--- src/rtl/video_stream_pkg.sv ---
// Shared definitions for the video stream pipeline.
//   - Pixel field offsets within an unpacked {8'h00, R, G, B} beat.
//   - Packed-stream geometry: 3 bytes per pixel, 4 pixels per 3-word group.
//   - Phase encoding for the 4-pixel packing group.
package video_stream_pkg;

    localparam int unsigned R_MSB = 23;
    localparam int unsigned R_LSB = 16;
    localparam int unsigned G_MSB = 15;
    localparam int unsigned G_LSB = 8;
    localparam int unsigned B_MSB = 7;
    localparam int unsigned B_LSB = 0;

    localparam int unsigned BYTES_PER_PIXEL  = 3;
    localparam int unsigned PIXELS_PER_GROUP = 4;
    localparam int unsigned PIX_W            = BYTES_PER_PIXEL * 8;
    localparam int unsigned PH_W             = $clog2(PIXELS_PER_GROUP);

    typedef enum logic [PH_W-1:0] {
        PH_0 = 2'd0,
        PH_1 = 2'd1,
        PH_2 = 2'd2,
        PH_3 = 2'd3
    } ph_e;

endpackage

--- src/rtl/axis_out_reg.sv ---
// Single-entry AXI4-Stream output register.
//   aclk, aresetn      : clock, asynchronous active-low reset
//   load               : capture load_tdata/tuser/tlast and assert tvalid
//   load_t*            : word and sideband to capture
//   accept             : current word is taken downstream this cycle
//   m_axis_t*          : registered master stream
// A load in the same cycle as an accept replaces the word and keeps tvalid high.
module axis_out_reg #(
    parameter int unsigned DATA_W = 32
) (
    input  logic              aclk,
    input  logic              aresetn,
    input  logic              load,
    input  logic [DATA_W-1:0] load_tdata,
    input  logic              load_tuser,
    input  logic              load_tlast,
    output logic              accept,
    output logic [DATA_W-1:0] m_axis_tdata,
    output logic              m_axis_tvalid,
    input  logic              m_axis_tready,
    output logic              m_axis_tlast,
    output logic              m_axis_tuser
);

    logic [DATA_W-1:0] tdata_q, tdata_d;
    logic              tvalid_q, tvalid_d;
    logic              tuser_q, tuser_d;
    logic              tlast_q, tlast_d;

    assign accept = tvalid_q && m_axis_tready;

    always_comb begin
        tdata_d  = tdata_q;
        tuser_d  = tuser_q;
        tlast_d  = tlast_q;
        tvalid_d = tvalid_q;
        if (load) begin
            tdata_d  = load_tdata;
            tuser_d  = load_tuser;
            tlast_d  = load_tlast;
            tvalid_d = 1'b1;
        end else if (accept) begin
            tvalid_d = 1'b0;
        end
    end

    always_ff @(posedge aclk or negedge aresetn) begin
        if (!aresetn) begin
            tdata_q  <= '0;
            tuser_q  <= 1'b0;
            tlast_q  <= 1'b0;
            tvalid_q <= 1'b0;
        end else begin
            tdata_q  <= tdata_d;
            tuser_q  <= tuser_d;
            tlast_q  <= tlast_d;
            tvalid_q <= tvalid_d;
        end
    end

    assign m_axis_tdata  = tdata_q;
    assign m_axis_tvalid = tvalid_q;
    assign m_axis_tuser  = tuser_q;
    assign m_axis_tlast  = tlast_q;

endmodule

--- src/rtl/axis_rgb_frame_packer.sv ---
// Packs unpacked {8'h00, R, G, B} pixels into a dense 24 bpp byte stream
// (B, G, R per pixel, little-endian, 4 pixels -> 3 words) with video framing.
//   aclk, aresetn           : clock, asynchronous active-low reset
//   s_axis_tdata/tvalid/tready : one pixel per beat, bits [31:24] ignored
//   m_axis_tdata/tvalid/tready : packed words, byte0 in [7:0]
//   m_axis_tuser            : start of frame (word from pixel x=1, y=0)
//   m_axis_tlast            : end of line (word from pixel x=H_ACTIVE-1)
//   frame_done              : pulse after the last word of a frame is accepted
module axis_rgb_frame_packer
    import video_stream_pkg::*;
#(
    parameter int unsigned H_ACTIVE = 640,
    parameter int unsigned V_ACTIVE = 480
) (
    input  logic        aclk,
    input  logic        aresetn,
    input  logic [31:0] s_axis_tdata,
    input  logic        s_axis_tvalid,
    output logic        s_axis_tready,
    output logic [31:0] m_axis_tdata,
    output logic        m_axis_tvalid,
    input  logic        m_axis_tready,
    output logic        m_axis_tlast,
    output logic        m_axis_tuser,
    output logic        frame_done
);

    localparam int unsigned XW = $clog2(H_ACTIVE);
    localparam int unsigned YW = (V_ACTIVE > 1) ? $clog2(V_ACTIVE) : 1;

    logic [XW-1:0]    x_q, x_d;
    logic [YW-1:0]    y_q, y_d;
    logic [PIX_W-1:0] res_q, res_d;
    logic             eof_q;
    logic             frame_done_q;

    logic [7:0]  pix_r, pix_g, pix_b;
    logic        unused_alpha;
    ph_e         ph;
    logic        pix_acc;
    logic        x_last, y_last;
    logic        produce;
    logic [31:0] word;
    logic        word_sof, word_eol, word_eof;
    logic        out_accept;

    assign pix_r        = s_axis_tdata[R_MSB:R_LSB];
    assign pix_g        = s_axis_tdata[G_MSB:G_LSB];
    assign pix_b        = s_axis_tdata[B_MSB:B_LSB];
    assign unused_alpha = ^s_axis_tdata[31:24];

    // H_ACTIVE is a multiple of 4, so the group phase is just x mod 4.
    assign ph = ph_e'(x_q[PH_W-1:0]);

    // A ph=0 pixel only fills the residual, so it never needs the output slot.
    assign s_axis_tready = (ph == PH_0) || !m_axis_tvalid || m_axis_tready;
    assign pix_acc       = s_axis_tvalid && s_axis_tready;

    assign x_last   = (x_q == XW'(H_ACTIVE - 1));
    assign y_last   = (y_q == YW'(V_ACTIVE - 1));
    assign word_sof = (x_q == XW'(1)) && (y_q == '0);
    assign word_eol = x_last;
    assign word_eof = x_last && y_last;

    always_comb begin
        x_d     = x_q;
        y_d     = y_q;
        res_d   = res_q;
        word    = '0;
        produce = 1'b0;
        if (pix_acc) begin
            x_d = x_last ? '0 : x_q + 1'b1;
            if (x_last) begin
                y_d = y_last ? '0 : y_q + 1'b1;
            end
            unique case (ph)
                PH_0: begin
                    res_d = {pix_r, pix_g, pix_b};
                end
                PH_1: begin
                    word    = {pix_b, res_q[23:0]};
                    res_d   = {8'h00, pix_r, pix_g};
                    produce = 1'b1;
                end
                PH_2: begin
                    word    = {pix_g, pix_b, res_q[15:0]};
                    res_d   = {16'h0000, pix_r};
                    produce = 1'b1;
                end
                PH_3: begin
                    word    = {pix_r, pix_g, pix_b, res_q[7:0]};
                    res_d   = '0;
                    produce = 1'b1;
                end
            endcase
        end
    end

    always_ff @(posedge aclk or negedge aresetn) begin
        if (!aresetn) begin
            x_q          <= '0;
            y_q          <= '0;
            res_q        <= '0;
            eof_q        <= 1'b0;
            frame_done_q <= 1'b0;
        end else begin
            x_q          <= x_d;
            y_q          <= y_d;
            res_q        <= res_d;
            // eof rides alongside the buffered word; y may move on before it drains.
            if (produce) begin
                eof_q <= word_eof;
            end
            frame_done_q <= out_accept && eof_q;
        end
    end

    assign frame_done = frame_done_q;

    axis_out_reg #(
        .DATA_W (32)
    ) u_out (
        .aclk          (aclk),
        .aresetn       (aresetn),
        .load          (produce),
        .load_tdata    (word),
        .load_tuser    (word_sof),
        .load_tlast    (word_eol),
        .accept        (out_accept),
        .m_axis_tdata  (m_axis_tdata),
        .m_axis_tvalid (m_axis_tvalid),
        .m_axis_tready (m_axis_tready),
        .m_axis_tlast  (m_axis_tlast),
        .m_axis_tuser  (m_axis_tuser)
    );

endmodule

--- config.mk ---
export PLATFORM = ihp-sg13g2
export DESIGN_NAME = axis_rgb_frame_packer
export DESIGN_NICKNAME = d
export VERILOG_FILES = /design/src/rtl/video_stream_pkg.sv /design/src/rtl/axis_out_reg.sv /design/src/rtl/axis_rgb_frame_packer.sv
export SDC_FILE = /design/constraint.sdc
export NUM_CORES = 1
export LEC_CHECK = 0
export BUFFER_PORTS_ARGS = -buffer_cell sg13g2_buf_2
export CAP_MARGIN = 30
export CORE_MARGIN = 20
export CORE_UTILIZATION = 60
export CTS_CLUSTER_DIAMETER = 200
export CTS_CLUSTER_SIZE = 4
export DETAILED_ROUTE_END_ITERATION = 12
export PLACE_DENSITY = 0.86
export SETUP_SLACK_MARGIN = 0.5
export SKIP_LAST_GASP = 1
export SLEW_MARGIN = 20
export SYNTH_ARGS = -nofsm -noshare
export SYNTH_HDL_FRONTEND = slang
export SYNTH_SLANG_ARGS = --single-unit
--- constraint.sdc ---
create_clock -name aclk -period 2.1 [get_ports aclk]
set_input_delay 0.42 -clock aclk [delete_from_list [all_inputs] [get_ports aclk]]
set_output_delay 0.42 -clock aclk [all_outputs]
set_load 0.02 [all_outputs]
Word-level counts from Yosys, hierarchy flattened

Index checks and enable logic that the tools add are counted.

Flip-flop bits (word level): 80
Logic and storage cells: 39

Add/sub/neg operators: 2
Equality and inequality tests: 6
Multiplexer cells: 9
Reductions and logical operators: 13

Operators by type and width:

| cell                  | count |
|---|---|
| $pmux 24 s4           | 1 |
| $pmux 32 s3           | 1 |
| $mux 32               | 1 |
| $add 10x1->10 const B | 1 |
| $eq 10x1->1 const B   | 1 |
| $eq 10x10->1 const B  | 1 |
| $mux 10               | 1 |
| $add 9x1->9 const B   | 1 |
| $eq 9x9->1 const B    | 1 |
| $logic_not 9->1       | 1 |
| $mux 9                | 1 |
| $logic_and 1x1->1     | 5 |
| $eq 2x2->1 const B    | 2 |
| $mux 1                | 4 |
| $reduce_or 3->1       | 1 |
| $eq 2x1->1 const B    | 1 |
| $logic_not 2->1       | 1 |
| $logic_or 1x1->1      | 2 |
| $reduce_and 2->1      | 1 |
| $reduce_bool 2->1     | 1 |
| $logic_not 1->1       | 1 |

Longest topological paths before layout

Gate-level depths: netlist of the first run.

Depth after elaboration: 6
Depth in mapped cells: 7

Modules after synthesis

A second synthesis of the first run with hierarchy kept.

Cells, all modules: 436
Area, all modules: 7806.7 µm²

By module, submodules not included:

| module                | instances | cells an instance | area an instance (µm²) | seq. area each (µm²) |
|---|---|---|---|---|
| axis_rgb_frame_packer | 1         | 360               | 5257.5                 | 2204.5 |
| axis_out_reg          | 1         | 76                | 2549.2                 | 1714.6 |

Worst setup path before layout of the first run

OpenSTA, ideal clock, no wires.

Path type: input to register
Start point: in s_axis_tvalid
End point: reg y_q[3]
Library setup time: 0.124 ns
Arrival time: 1.090 ns
Data required time: 1.976 ns
Path slack: 0.886 ns
Stages: 5
Buffers on the path: 1
Cells stage by stage: nand2_1 -> or4_1 -> buf_4 -> nor4_1 -> xor2_1

Cells in the longest elaborated chain, start to end: 2

RTL lines:

| item                              | RTL line                     | RTL |
|---|---|---|
| start, declared                   | axis_rgb_frame_packer.sv:18  | `input logic s_axis_tvalid,` |
| $logic_and 1x1->1                 | axis_rgb_frame_packer.sv:57  | `assign pix_acc = s_axis_tvalid && s_axis_tready;` |
| $reduce_and 2->1 (no source line) | --                           |  |
| end signal, assigned              | axis_rgb_frame_packer.sv:108 | `y_q <= y_d;` |
| end, declared                     | axis_rgb_frame_packer.sv:32  | `logic [YW-1:0] y_q, y_d;` |

Every way passes these cells.
A chain may end at the register's enable or synchronous reset.

Final worst setup path of the first run

Start point: reg x_q[1]
End point: reg u_out.tdata_q[10], in the netlist u_out.m_axis_tdata[10]

Cells in the longest elaborated chain, start to end: 5
Elaborated cells on any way between the ends: 12
Those cells by class: 3 x eq/ne; 4 x mux; 5 x reduce/logical

RTL lines:

| item                                                                    | RTL line                     | RTL |
|---|---|---|
| start, declared                                                         | axis_rgb_frame_packer.sv:31  | `logic [XW-1:0] x_q, x_d;` |
| start signal, assigned                                                  | axis_rgb_frame_packer.sv:101 | `x_q <= '0;` |
| start signal, assigned                                                  | axis_rgb_frame_packer.sv:107 | `x_q <= x_d;` |
| parallel branches: the longest is 5 deep, another holds $reduce_or 3->1 | --                           |  |
| end signal, assigned                                                    | axis_out_reg.sv:54           | `tdata_q <= tdata_d;` |
| end, declared                                                           | axis_out_reg.sv:25           | `logic [DATA_W-1:0] tdata_q, tdata_d;` |

Several ways; the timed one is not identified.

==> results_dict.tcl, run 1 <==
set metrics [dict create \
    cp-end-kind "flip-flop" \
    ir_drop_mv 7.76 \
    tns_ns 0 \
    ctsResizeCount 0 \
    insertion_delay_ns 0.33 \
    rows 28 \
    die_y_um 150 \
    fmax_ghz 0.712 \
    leakagePower_uw 0.260 \
    ys_seq_elements 80 \
    gp_congestion 0.523 \
    hold_buffers 0 \
    dieArea_um2 22500 \
    die_x_um 150 \
    drive_above_1_share_pct 16.1 \
    clk_path_buf_depth 2 \
    grt_max_degree 17 \
    max_slew_margin_pct 82.8 \
    crit_required_ns 2.29 \
    finalHoldViolCount 0 \
    cp-start-kind "flip-flop" \
    worstMarginPinSlew_ns 0.431 \
    cts_inserted_buffers 17 \
    yosysWarnings 1 \
    drtIter0Drc 308 \
    post_drt_wl_per_cell_um 27.3 \
    core-area_um2 11600 \
    cp.arrival_ns 1.60 \
    htree_levels 4 \
    syn_nets 453 \
    violations "fanout limit" \
    ios 73 \
    finalMaxSlewViolations 0 \
    dp.cells 504 \
    wirelength_um 14200 \
    syn_inst 417 \
    ant_nets 0 \
    fin_skew_ns 0.00281 \
    top_usage_layer "Metal2" \
    synth_flop_cell "dfrbpq_1" \
    run_status "complete, but fails checks" \
    initial_core_util_pct 62.5 \
    period_minus_slack_ns 1.40 \
    track_usage_pct 8.92 \
    dr_total_vias 3450 \
    avgSynthCellArea_um2 17.4 \
    drcViolationCount 0 \
    drv_fanout 1 \
    postCtsSetupBuffers 0 \
    path_clk_slew_ns 0.03 \
    grt_pass1_wl_um 22300 \
    layout.nets 559 \
    cap_violations 0 \
    overflow 0 \
    rr_worst_depth 5 \
    hpwl_um 11300 \
    grt_pass1_vias 3428 \
    power_density_nw_per_um2 658 \
    antenna_found_initial 0 \
    diodes 0 \
    use_metal4_pct 0.332 \
    port_buffers 64 \
    hold_class "in2reg" \
    cts_tree "built" \
    drt-pass1-iter-count 5 \
    synth_cell_types 29 \
    syn_to_final_growth_pct 15.0 \
    finalSetupViolCount 0 \
    synth_area_um2 7270 \
    final_cells 521 \
    fin_crit_sh_pct 66.8 \
    metal3_usage_pct 13.8 \
    path_max_fanout 8 \
    vias_per_cell 6.62 \
    criticalPathCategory "reg2reg" \
    min_path_cells 2 \
    root_buffer "buf_4" \
    taps 0 \
    ys_seq_area_share_pct 53.9 \
    metal2_usage_pct 22.6 \
    finalPower_uw 5510 \
    rsz0062_at_grt "no" \
    clock_sinks 80 \
]
area by class of cell:
class,count,area (um^2)
Fill cell,507,3270
Multi-Input combinational cell,279,2940
Clock buffer,17,392
Inverter,30,163
Sequential cell,80,3920
Timing Repair Buffer,115,953
power breakdown:
part	internal, uW	switching, uW
combinational	651	937
sequential	2750	219
clock	573	372
total	3980	1530
routing by layer:
layer / up-vias / wire (um) / share of wire, %
Metal1: 1737 / - / -
Metal2: 1577 / 7260 / 51
Metal3: 134 / 6190 / 44
Metal4: 2 / 747 / 5.3
Metal5: - / 7 / 0.049
kinds of logic (layout without fill, tap and decap cells):
kind of cell | count (synthesis) | count (layout) | share of synthesized area [%]
mux | 25 | 25 | 6.24
xor+xnor | 13 | 13 | 2.60
buf+inv | 58 | 162 | 5.74
compound gates | 109 | 109 | 15.3
simple gates | 132 | 132 | 16.2
flops | 80 | 80 | 53.9
synthesized netlist by cell type (all sizes together), types with 5 or more instances:
master	n	share of area, %
dfrbpq	80	54
o21ai	47	5.9
nand2	42	4.2
inv	30	2.2
buf	28	3.5
mux2	25	6.2
a22oi	24	3.6
nor2	22	2.2
a21oi	19	2.4
nor3	15	1.9
a21o	11	1.9
and2	10	1.2
nand3b	10	1.7
xnor2	9	1.8
a221oi	8	1.6
nor4	8	1.3
nand3	7	0.87
nand4	6	0.90
nand2b	5	0.70
metrics by stage:
step | cell area, um^2 | setup WS, ns | util [%] | hold WS, ns
after floorplan | 7270 | 0.886 | - | 0.262
after global placement | 7970 | 0.577 | 68.5 | 0.273
after detailed placement | 7970 | 0.525 | 68.5 | 0.278
after CTS | 8360 | 0.700 | 71.9 | 0.252
after global routing | 8360 | 0.558 | 71.9 | 0.240
final | 8360 | 0.696 | 71.9 | 0.267
flip-flops by register name (all words and copies together), names as in the netlist:
signal               count
res_q                   24
x_q                     10
u_out.m_axis_tvalid      1
frame_done               1
u_out.m_axis_tlast       1
u_out.m_axis_tdata      32
u_out.m_axis_tuser       1
y_q                      9
eof_q                    1
final timing paths:
check                      slack (ns)                               from                            endpoint
max                              0.70                 x_q[1]$_DFFE_PN0P_  u_out.m_axis_tdata[10]$_DFFE_PN0P_
min reg2reg                      0.28  u_out.m_axis_tdata[8]$_DFFE_PN0P_   u_out.m_axis_tdata[8]$_DFFE_PN0P_
min                              0.27                      m_axis_tready                frame_done$_DFF_PN0_
max in group asynchronous        1.25                            aresetn               res_q[16]$_DFFE_PN0P_
min in group asynchronous        0.32                            aresetn                  y_q[8]$_DFFE_PN0P_
max reg2reg                      0.70                 x_q[1]$_DFFE_PN0P_  u_out.m_axis_tdata[10]$_DFFE_PN0P_
cells in the final DEF (no fill, tap or decap), drive strengths merged:
cell type	instances
buf	132
dfrbpq	80
o21ai	47
nand2	42
inv	30
mux2	25
a22oi	24
nor2	22
a21oi	19
nor3	15
a21o	11
nand3b	10
and2	10
xnor2	9
a221oi	8
nor4	8
nand3	7
nand4	6
nand2b	5
xor2	4
nor2b	2
and3	2
or4	2
or2	1
worst max-delay path: stages (launching register included):
cell and delay [ns]:
dfrbpq_1 0.25, buf_1 0.18, buf_1 0.20, nor2b_1 0.35, a22oi_1 0.18, o21ai_1 0.12
Power figures use the tool's default switching activity.
==> run 2, diff against run 1 <==
--- a/config.mk
+++ b/config.mk
@@ -5,14 +5,15 @@
 export SDC_FILE = /design/constraint.sdc
 export NUM_CORES = 1
 export LEC_CHECK = 0
+export ABC_AREA = 1
 export BUFFER_PORTS_ARGS = -buffer_cell sg13g2_buf_2
 export CAP_MARGIN = 30
 export CORE_MARGIN = 20
-export CORE_UTILIZATION = 60
+export CORE_UTILIZATION = 56
 export CTS_CLUSTER_DIAMETER = 200
 export CTS_CLUSTER_SIZE = 4
 export DETAILED_ROUTE_END_ITERATION = 12
-export PLACE_DENSITY = 0.86
+export PLACE_DENSITY = 0.82
 export SETUP_SLACK_MARGIN = 0.5
 export SKIP_LAST_GASP = 1
 export SLEW_MARGIN = 20
==> constraint.sdc (replaced) <==
create_clock -name aclk -period 1.4 [get_ports aclk]
set_input_delay 0.28 -clock aclk [delete_from_list [all_inputs] [get_ports aclk]]
set_output_delay 0.28 -clock aclk [all_outputs]
set_load 0.02 [all_outputs]
==> results_dict.tcl, run 2 <==
set metrics [dict create \
    post_dp_cell_area_um2 7800 \
    fin_crit_sh_pct 108 \
    hpwl_um 10800 \
    core-area_um2 11700 \
    worstReg2RegStart "y_q[0]$_DFFE_PN0P_" \
    period_minus_slack_ns 1.51 \
    crit_start "y_q[0]$_DFFE_PN0P_" \
    ys_seq_area_share_pct 56.5 \
    synth_area_um2 6940 \
    dieArea_um2 22900 \
    ios 73 \
    drtIter0Drc 784 \
    yosysWarnings 1 \
    multiInputGateArea_um2 3120 \
    overflow 0 \
    grt_max_degree 17 \
    cp.arrival_ns 1.73 \
    violations "fanout limit, setup timing" \
    synthTopCellsByArea "dfrbpq_1 56%, nand2_1 8.6%, nor2_1 6.5%, a21oi_1 6.1%, a221oi_1 3.3%" \
    gp_congestion 0.522 \
    wirelength_um 29800 \
    path_max_fanout 4 \
    final_cells 673 \
    port_buffers 64 \
    run_status "complete, but fails checks" \
    hold_buffers 0 \
    crit_required_ns 1.62 \
    antenna_found_initial 0 \
    drive_above_1_share_pct 45.5 \
    pre_cts_slack_ns 0.0434 \
    power_density_nw_per_um2 1080 \
    htree_levels 4 \
    track_usage_pct 12.4 \
    syn_to_final_growth_pct 62.5 \
    drcViolationCount 0 \
    largest_register_ffs 32 \
    layout_commonest_cell "buf_1" \
    finalMaxSlewViolations 0 \
    ant_nets 0 \
    criticalPathCategory "reg2reg" \
    worstHoldStart "m_axis_tready" \
    layout.nets 696 \
    insertion_delay_ns 0.35 \
    initial_core_util_pct 59.2 \
    drt-pass1-iter-count 5 \
    rows 28 \
    setup_ws_ns -0.109 \
    dr_total_vias 5232 \
    die_y_um 151 \
    leakagePower_uw 0.197 \
    final-seq-area_um2 3990 \
    yosysMostFrequentCell "nand2_1" \
    avgSynthCellArea_um2 15.8 \
    cts_inserted_buffers 17 \
    synth_common_cells "82 x nand2_1, 80 x dfrbpq_1, 62 x nor2_1" \
    syn_inst 439 \
    ys_seq_elements 80 \
    final_cell_area_um2 11300 \
    finalHoldViolCount 0 \
    rsz0062_at_grt "yes" \
    die_x_um 151 \
    worstMarginPinSlew_ns 0.351 \
    layout_common_cells "104 x buf_1, 73 x buf_8, 57 x nand2_1" \
    synth_top_area_cell "dfrbpq_1" \
    cp-end-kind "flip-flop" \
    root_buffer "buf_4" \
    dp.cells 535 \
    fin_skew_ns 0.00728 \
    syn_nets 475 \
    drv_fanout 1 \
    cap_violations 0 \
    synth_cell_types 23 \
    vias_per_cell 7.77 \
    diodes 0 \
    synth_top_area_share_pct 56.5 \
    post_drt_wl_per_cell_um 44.3 \
    clk_path_buf_depth 2 \
    grt_pass1_vias 4232 \
    max_slew_margin_pct 86.0 \
    finalSetupViolCount 11 \
    ir_drop_mv 15.0 \
    fillers 141 \
    path_clk_slew_ns 0.04 \
    cts_tree "built" \
    clock_sinks 80 \
    taps 0 \
    hold_class "in2reg" \
    cp-start-kind "flip-flop" \
    synth_flop_cell "dfrbpq_1" \
    fmax_ghz 0.663 \
    grt_pass1_wl_um 31800 \
]
==> run 2: changes by cell type after synthesis, sizes merged, moves of 8 or more <==
cell | before | now
nand3b | 10 | 0
buf | 28 | 19
nand2 | 42 | 83
inv | 30 | 42
a21oi | 19 | 47
nor3 | 15 | 7
mux2 | 25 | 0
o21ai | 47 | 20
nor2b | 2 | 11
a21o | 11 | 1
and2 | 10 | 0
a22oi | 24 | 16
nor2 | 22 | 64
a221oi | 8 | 16
==> run 2: kinds of logic (layout without fill, tap and decap cells) <==
family | Yosys count | count (layout) | share of synthesized area [%]
AOI/OAI and AO/OA | 100 | 100 | 14.8
and+or+nand+nor | 188 | 188 | 21.4
xor gates and xnor gates | 10 | 10 | 2.09
DFF | 80 | 80 | 56.5
buffers and inverters | 61 | 295 | 5.28
==> run 2: worst max-delay path, cell delays in order (launching register included) <==
cell and delay (ns):
dfrbpq_1 0.29, nand2_2 0.13, nor3_2 0.17, nand2_2 0.14, nor2_2 0.14, nand3_1 0.16, buf_1 0.12, nor2_1 0.08
nand2_1 0.09, nand2_1 0.07
==> run 2: worst paths after layout <==
check                      cells after the start  slack (ns)                                 end
max in group asynchronous                      3        0.78  u_out.m_axis_tdata[20]$_DFFE_PN0P_
min reg2reg                                    1        0.33                frame_done$_DFF_PN0_
min                                            2        0.12                frame_done$_DFF_PN0_
max                                            9       -0.11                  y_q[8]$_DFFE_PN0P_
max reg2reg                                    9       -0.11                  y_q[8]$_DFFE_PN0P_
min in group asynchronous                      1        0.20               res_q[10]$_DFFE_PN0P_
==> run 2: stage by stage <==
stage | hold WS, ns | util (%) | setup TNS [ns] | power [uW]
after floorplan | 0.267 | - | 0 | 5980
after global routing | 0.0901 | 96.2 | -0.844 | 12400
after detailed placement | 0.286 | 66.5 | 0 | 6870
final | 0.119 | 96.2 | -0.517 | 12200
after global placement | 0.281 | 66.5 | 0 | 6790
after CTS | 0.0925 | 87.5 | 0 | 10400
==> run 2: cell type report <==
type	count	share of cell area, %
repair buffers	221	30.3
flip-flops and latches	80	35.4
multi-input cells	298	27.6
clock buffers	32	4.44
inverters	42	2.27
==> run 2: power breakdown <==
part	switching (uW)	internal [uW]	total, uW
Combinational	2740	2730	5480
Sequential	554	4340	4900
Clock	798	985	1780
Total	4090	8060	12200
==> run 2: routing by layer <==
metal	wire length, um	track usage, %
Metal4	5530	1.05
Metal2	12600	32.8
Metal5	268	0
Metal3	11400	17.7
==> run 2: what timing repair did <==
action                                  in CTS  in global routing
setup buffers                               58                 48
pin swaps                                   20                 28
resized for setup                          212                 96
endpoints found under the setup margin     116                116
==> run 3, diff against run 2 <==
--- a/config.mk
+++ b/config.mk
@@ -9,11 +9,10 @@
 export BUFFER_PORTS_ARGS = -buffer_cell sg13g2_buf_2
 export CAP_MARGIN = 30
 export CORE_MARGIN = 20
-export CORE_UTILIZATION = 56
+export CORE_UTILIZATION = 40
 export CTS_CLUSTER_DIAMETER = 200
 export CTS_CLUSTER_SIZE = 4
 export DETAILED_ROUTE_END_ITERATION = 12
-export PLACE_DENSITY = 0.82
 export SETUP_SLACK_MARGIN = 0.5
 export SKIP_LAST_GASP = 1
 export SLEW_MARGIN = 20
==> constraint.sdc (replaced) <==
create_clock -name aclk -period 1.4 [get_ports aclk]
set_input_delay 0.14 -clock aclk [delete_from_list [all_inputs] [get_ports aclk]]
set_output_delay 0.14 -clock aclk [all_outputs]
set_load 0.02 [all_outputs]
==> results_dict.tcl, run 3 (synthesis results as in run 2) <==
set metrics [dict create \
    run_status "complete, but fails checks" \
    violations "fanout limit" \
    power.share.clock_pct 16.7 \
    drv_fanout 1 \
    largest_register_ffs 32 \
    rows 34 \
    layout_common_cells "84 x buf_2, 75 x dfrbpq_1, 62 x nand2_1" \
    pwr-share-comb_pct 36.0 \
    ant_nets 0 \
    p_seq_share_pct 47.4 \
    drcViolationCount 0 \
    fin_skew_ns 0.0105 \
    tns_ns 0 \
    dp.cells 540 \
    reg2reg_slack_ns 0.25 \
    overflow 0 \
    route.metal4.wl_um 405 \
    die_x_um 172 \
    drt-pass1-iter-count 5 \
    leakagePower_uw 0.527 \
    grt_pass1_wl_um 23200 \
    post_drt_wl_per_cell_um 25.2 \
    criticalPathCategory "reg2reg" \
    fin_crit_sh_pct 82.5 \
    rsz0062_at_grt "yes" \
    root_buffer "buf_4" \
    dr_total_vias 3564 \
    cts_tree "built" \
    cp-end-kind "flip-flop" \
    layout_commonest_cell "buf_2" \
    wirelength_um 15500 \
    path_max_fanout 6 \
    max_slew_margin_pct 87.4 \
    htree_levels 4 \
    clk_path_buf_depth 2 \
    fillers 885 \
    crit_required_ns 1.61 \
    p_int_uw 6880 \
    rr_worst_depth 11 \
    finalSetupViolCount 0 \
    finalHoldViolCount 0 \
    grt_max_degree 17 \
    path_clk_slew_ns 0.03 \
    p_switching_uw 2800 \
    slowest_delay_ns 0.21 \
    port_buffers 64 \
    syn_to_final_growth_pct 40.4 \
    fmax_ghz 0.866 \
    ios 73 \
    finalMaxSlewViolations 0 \
    antenna_found_initial 0 \
    cp-start-kind "flip-flop" \
    worstMarginPinSlew_ns 0.316 \
    final_cell_area_um2 9750 \
    drive_above_1_share_pct 38.2 \
    wl_metal2_um 8530 \
    hold_class "in2reg" \
    core-area_um2 16900 \
    cp_cell_sequence "nor2_2 > nor2_2 > nor2b_2 > buf_1 > inv_2 > buf_1 > buf_2 > buf_8 > nor2_2 > nand2_1 > nand2_1" \
    vias_per_cell 5.81 \
    clock_sinks 80 \
    layout.nets 636 \
    min_path_cells 3 \
    insertion_delay_ns 0.34 \
    hpwl_um 11200 \
    wl_metal3_um 6510 \
    final_cells 613 \
    critPathSlowestCell "dfrbpq_2" \
    power_density_nw_per_um2 994 \
    dieArea_um2 29500 \
    taps 0 \
    crit_top_cell "nor2_2" \
    finalPower_uw 9690 \
    cap_violations 0 \
    cts_inserted_buffers 17 \
    gp_congestion 0.468 \
    die_y_um 172 \
    diodes 0 \
    ir_drop_mv 19.8 \
    post_dp_cell_area_um2 7810 \
    drtIter0Drc 154 \
    grt_pass1_vias 3596 \
    initial_core_util_pct 41.1 \
    cp.arrival_ns 1.37 \
    multiInputGateArea_um2 3020 \
    switching_share_pct 28.9 \
    period_minus_slack_ns 1.15 \
    final-seq-area_um2 3930 \
    track_usage_pct 7.02 \
]
## run 3: final cells by class
class                   instances  area share, %
flip-flops and latches         80           40.3
multi-input cells             298           31.0
repair buffers                161           20.9
clock buffers                  32           5.14
inverters                      42           2.66
## run 3: path summary, 6_finish.rpt
check | from | to
setup / recovery | x_q[1]$_DFFE_PN0P_ | y_q[6]$_DFFE_PN0P_
hold / removal | s_axis_tdata[18] | res_q[18]$_DFFE_PN0P_
setup reg to reg | x_q[1]$_DFFE_PN0P_ | y_q[6]$_DFFE_PN0P_
hold reg to reg | res_q[18]$_DFFE_PN0P_ | res_q[18]$_DFFE_PN0P_
max in group asynchronous | aresetn | u_out.m_axis_tdata[22]$_DFFE_PN0P_
min in group asynchronous | aresetn | y_q[0]$_DFFE_PN0P_
## run 3: power by group through the flow
stage	sequential [uW]	combinational, uW	clock (uW)
floorplan	4770	1210	0
global placement	4550	2300	0
detailed placement	4560	2350	0
CTS	4580	3030	1650
global route	4650	3790	1750
finish	4590	3490	1610
## run 3: stage by stage
step                setup WS [ns]  hold WS, ns  util (%)
global route                0.181      0.00182      57.7
detailed placement          0.139        0.285      46.2
CTS                         0.289      0.00642      54.1
finish                      0.246       0.0168      57.7
global placement            0.174        0.282      46.2
floorplan                   0.226        0.230         -
## run 3: metal layers
metal	GRT usage, %	vias up	share of wire, %
Metal1	-	1873	-
Metal2	17.9	1618	55
Metal3	11.0	73	42
Metal4	0	0	2.6
Metal5	0	-	0
## run 3: worst max-delay path, delay by kind of cell, from the launching register on
kind | cells | cell delay (ns)
AND/OR/NAND/NOR | 6 | 0.48
buffers and inverters | 5 | 0.34
flip-flops | 1 | 0.21
## run 3: repair_timing
action	in CTS	in global routing
setup buffers	24	15
endpoints found under the setup margin	80	81
hold buffers	1	1
gates resized for setup	114	67
pin swaps	14	15
endpoints found under the hold margin	1	1
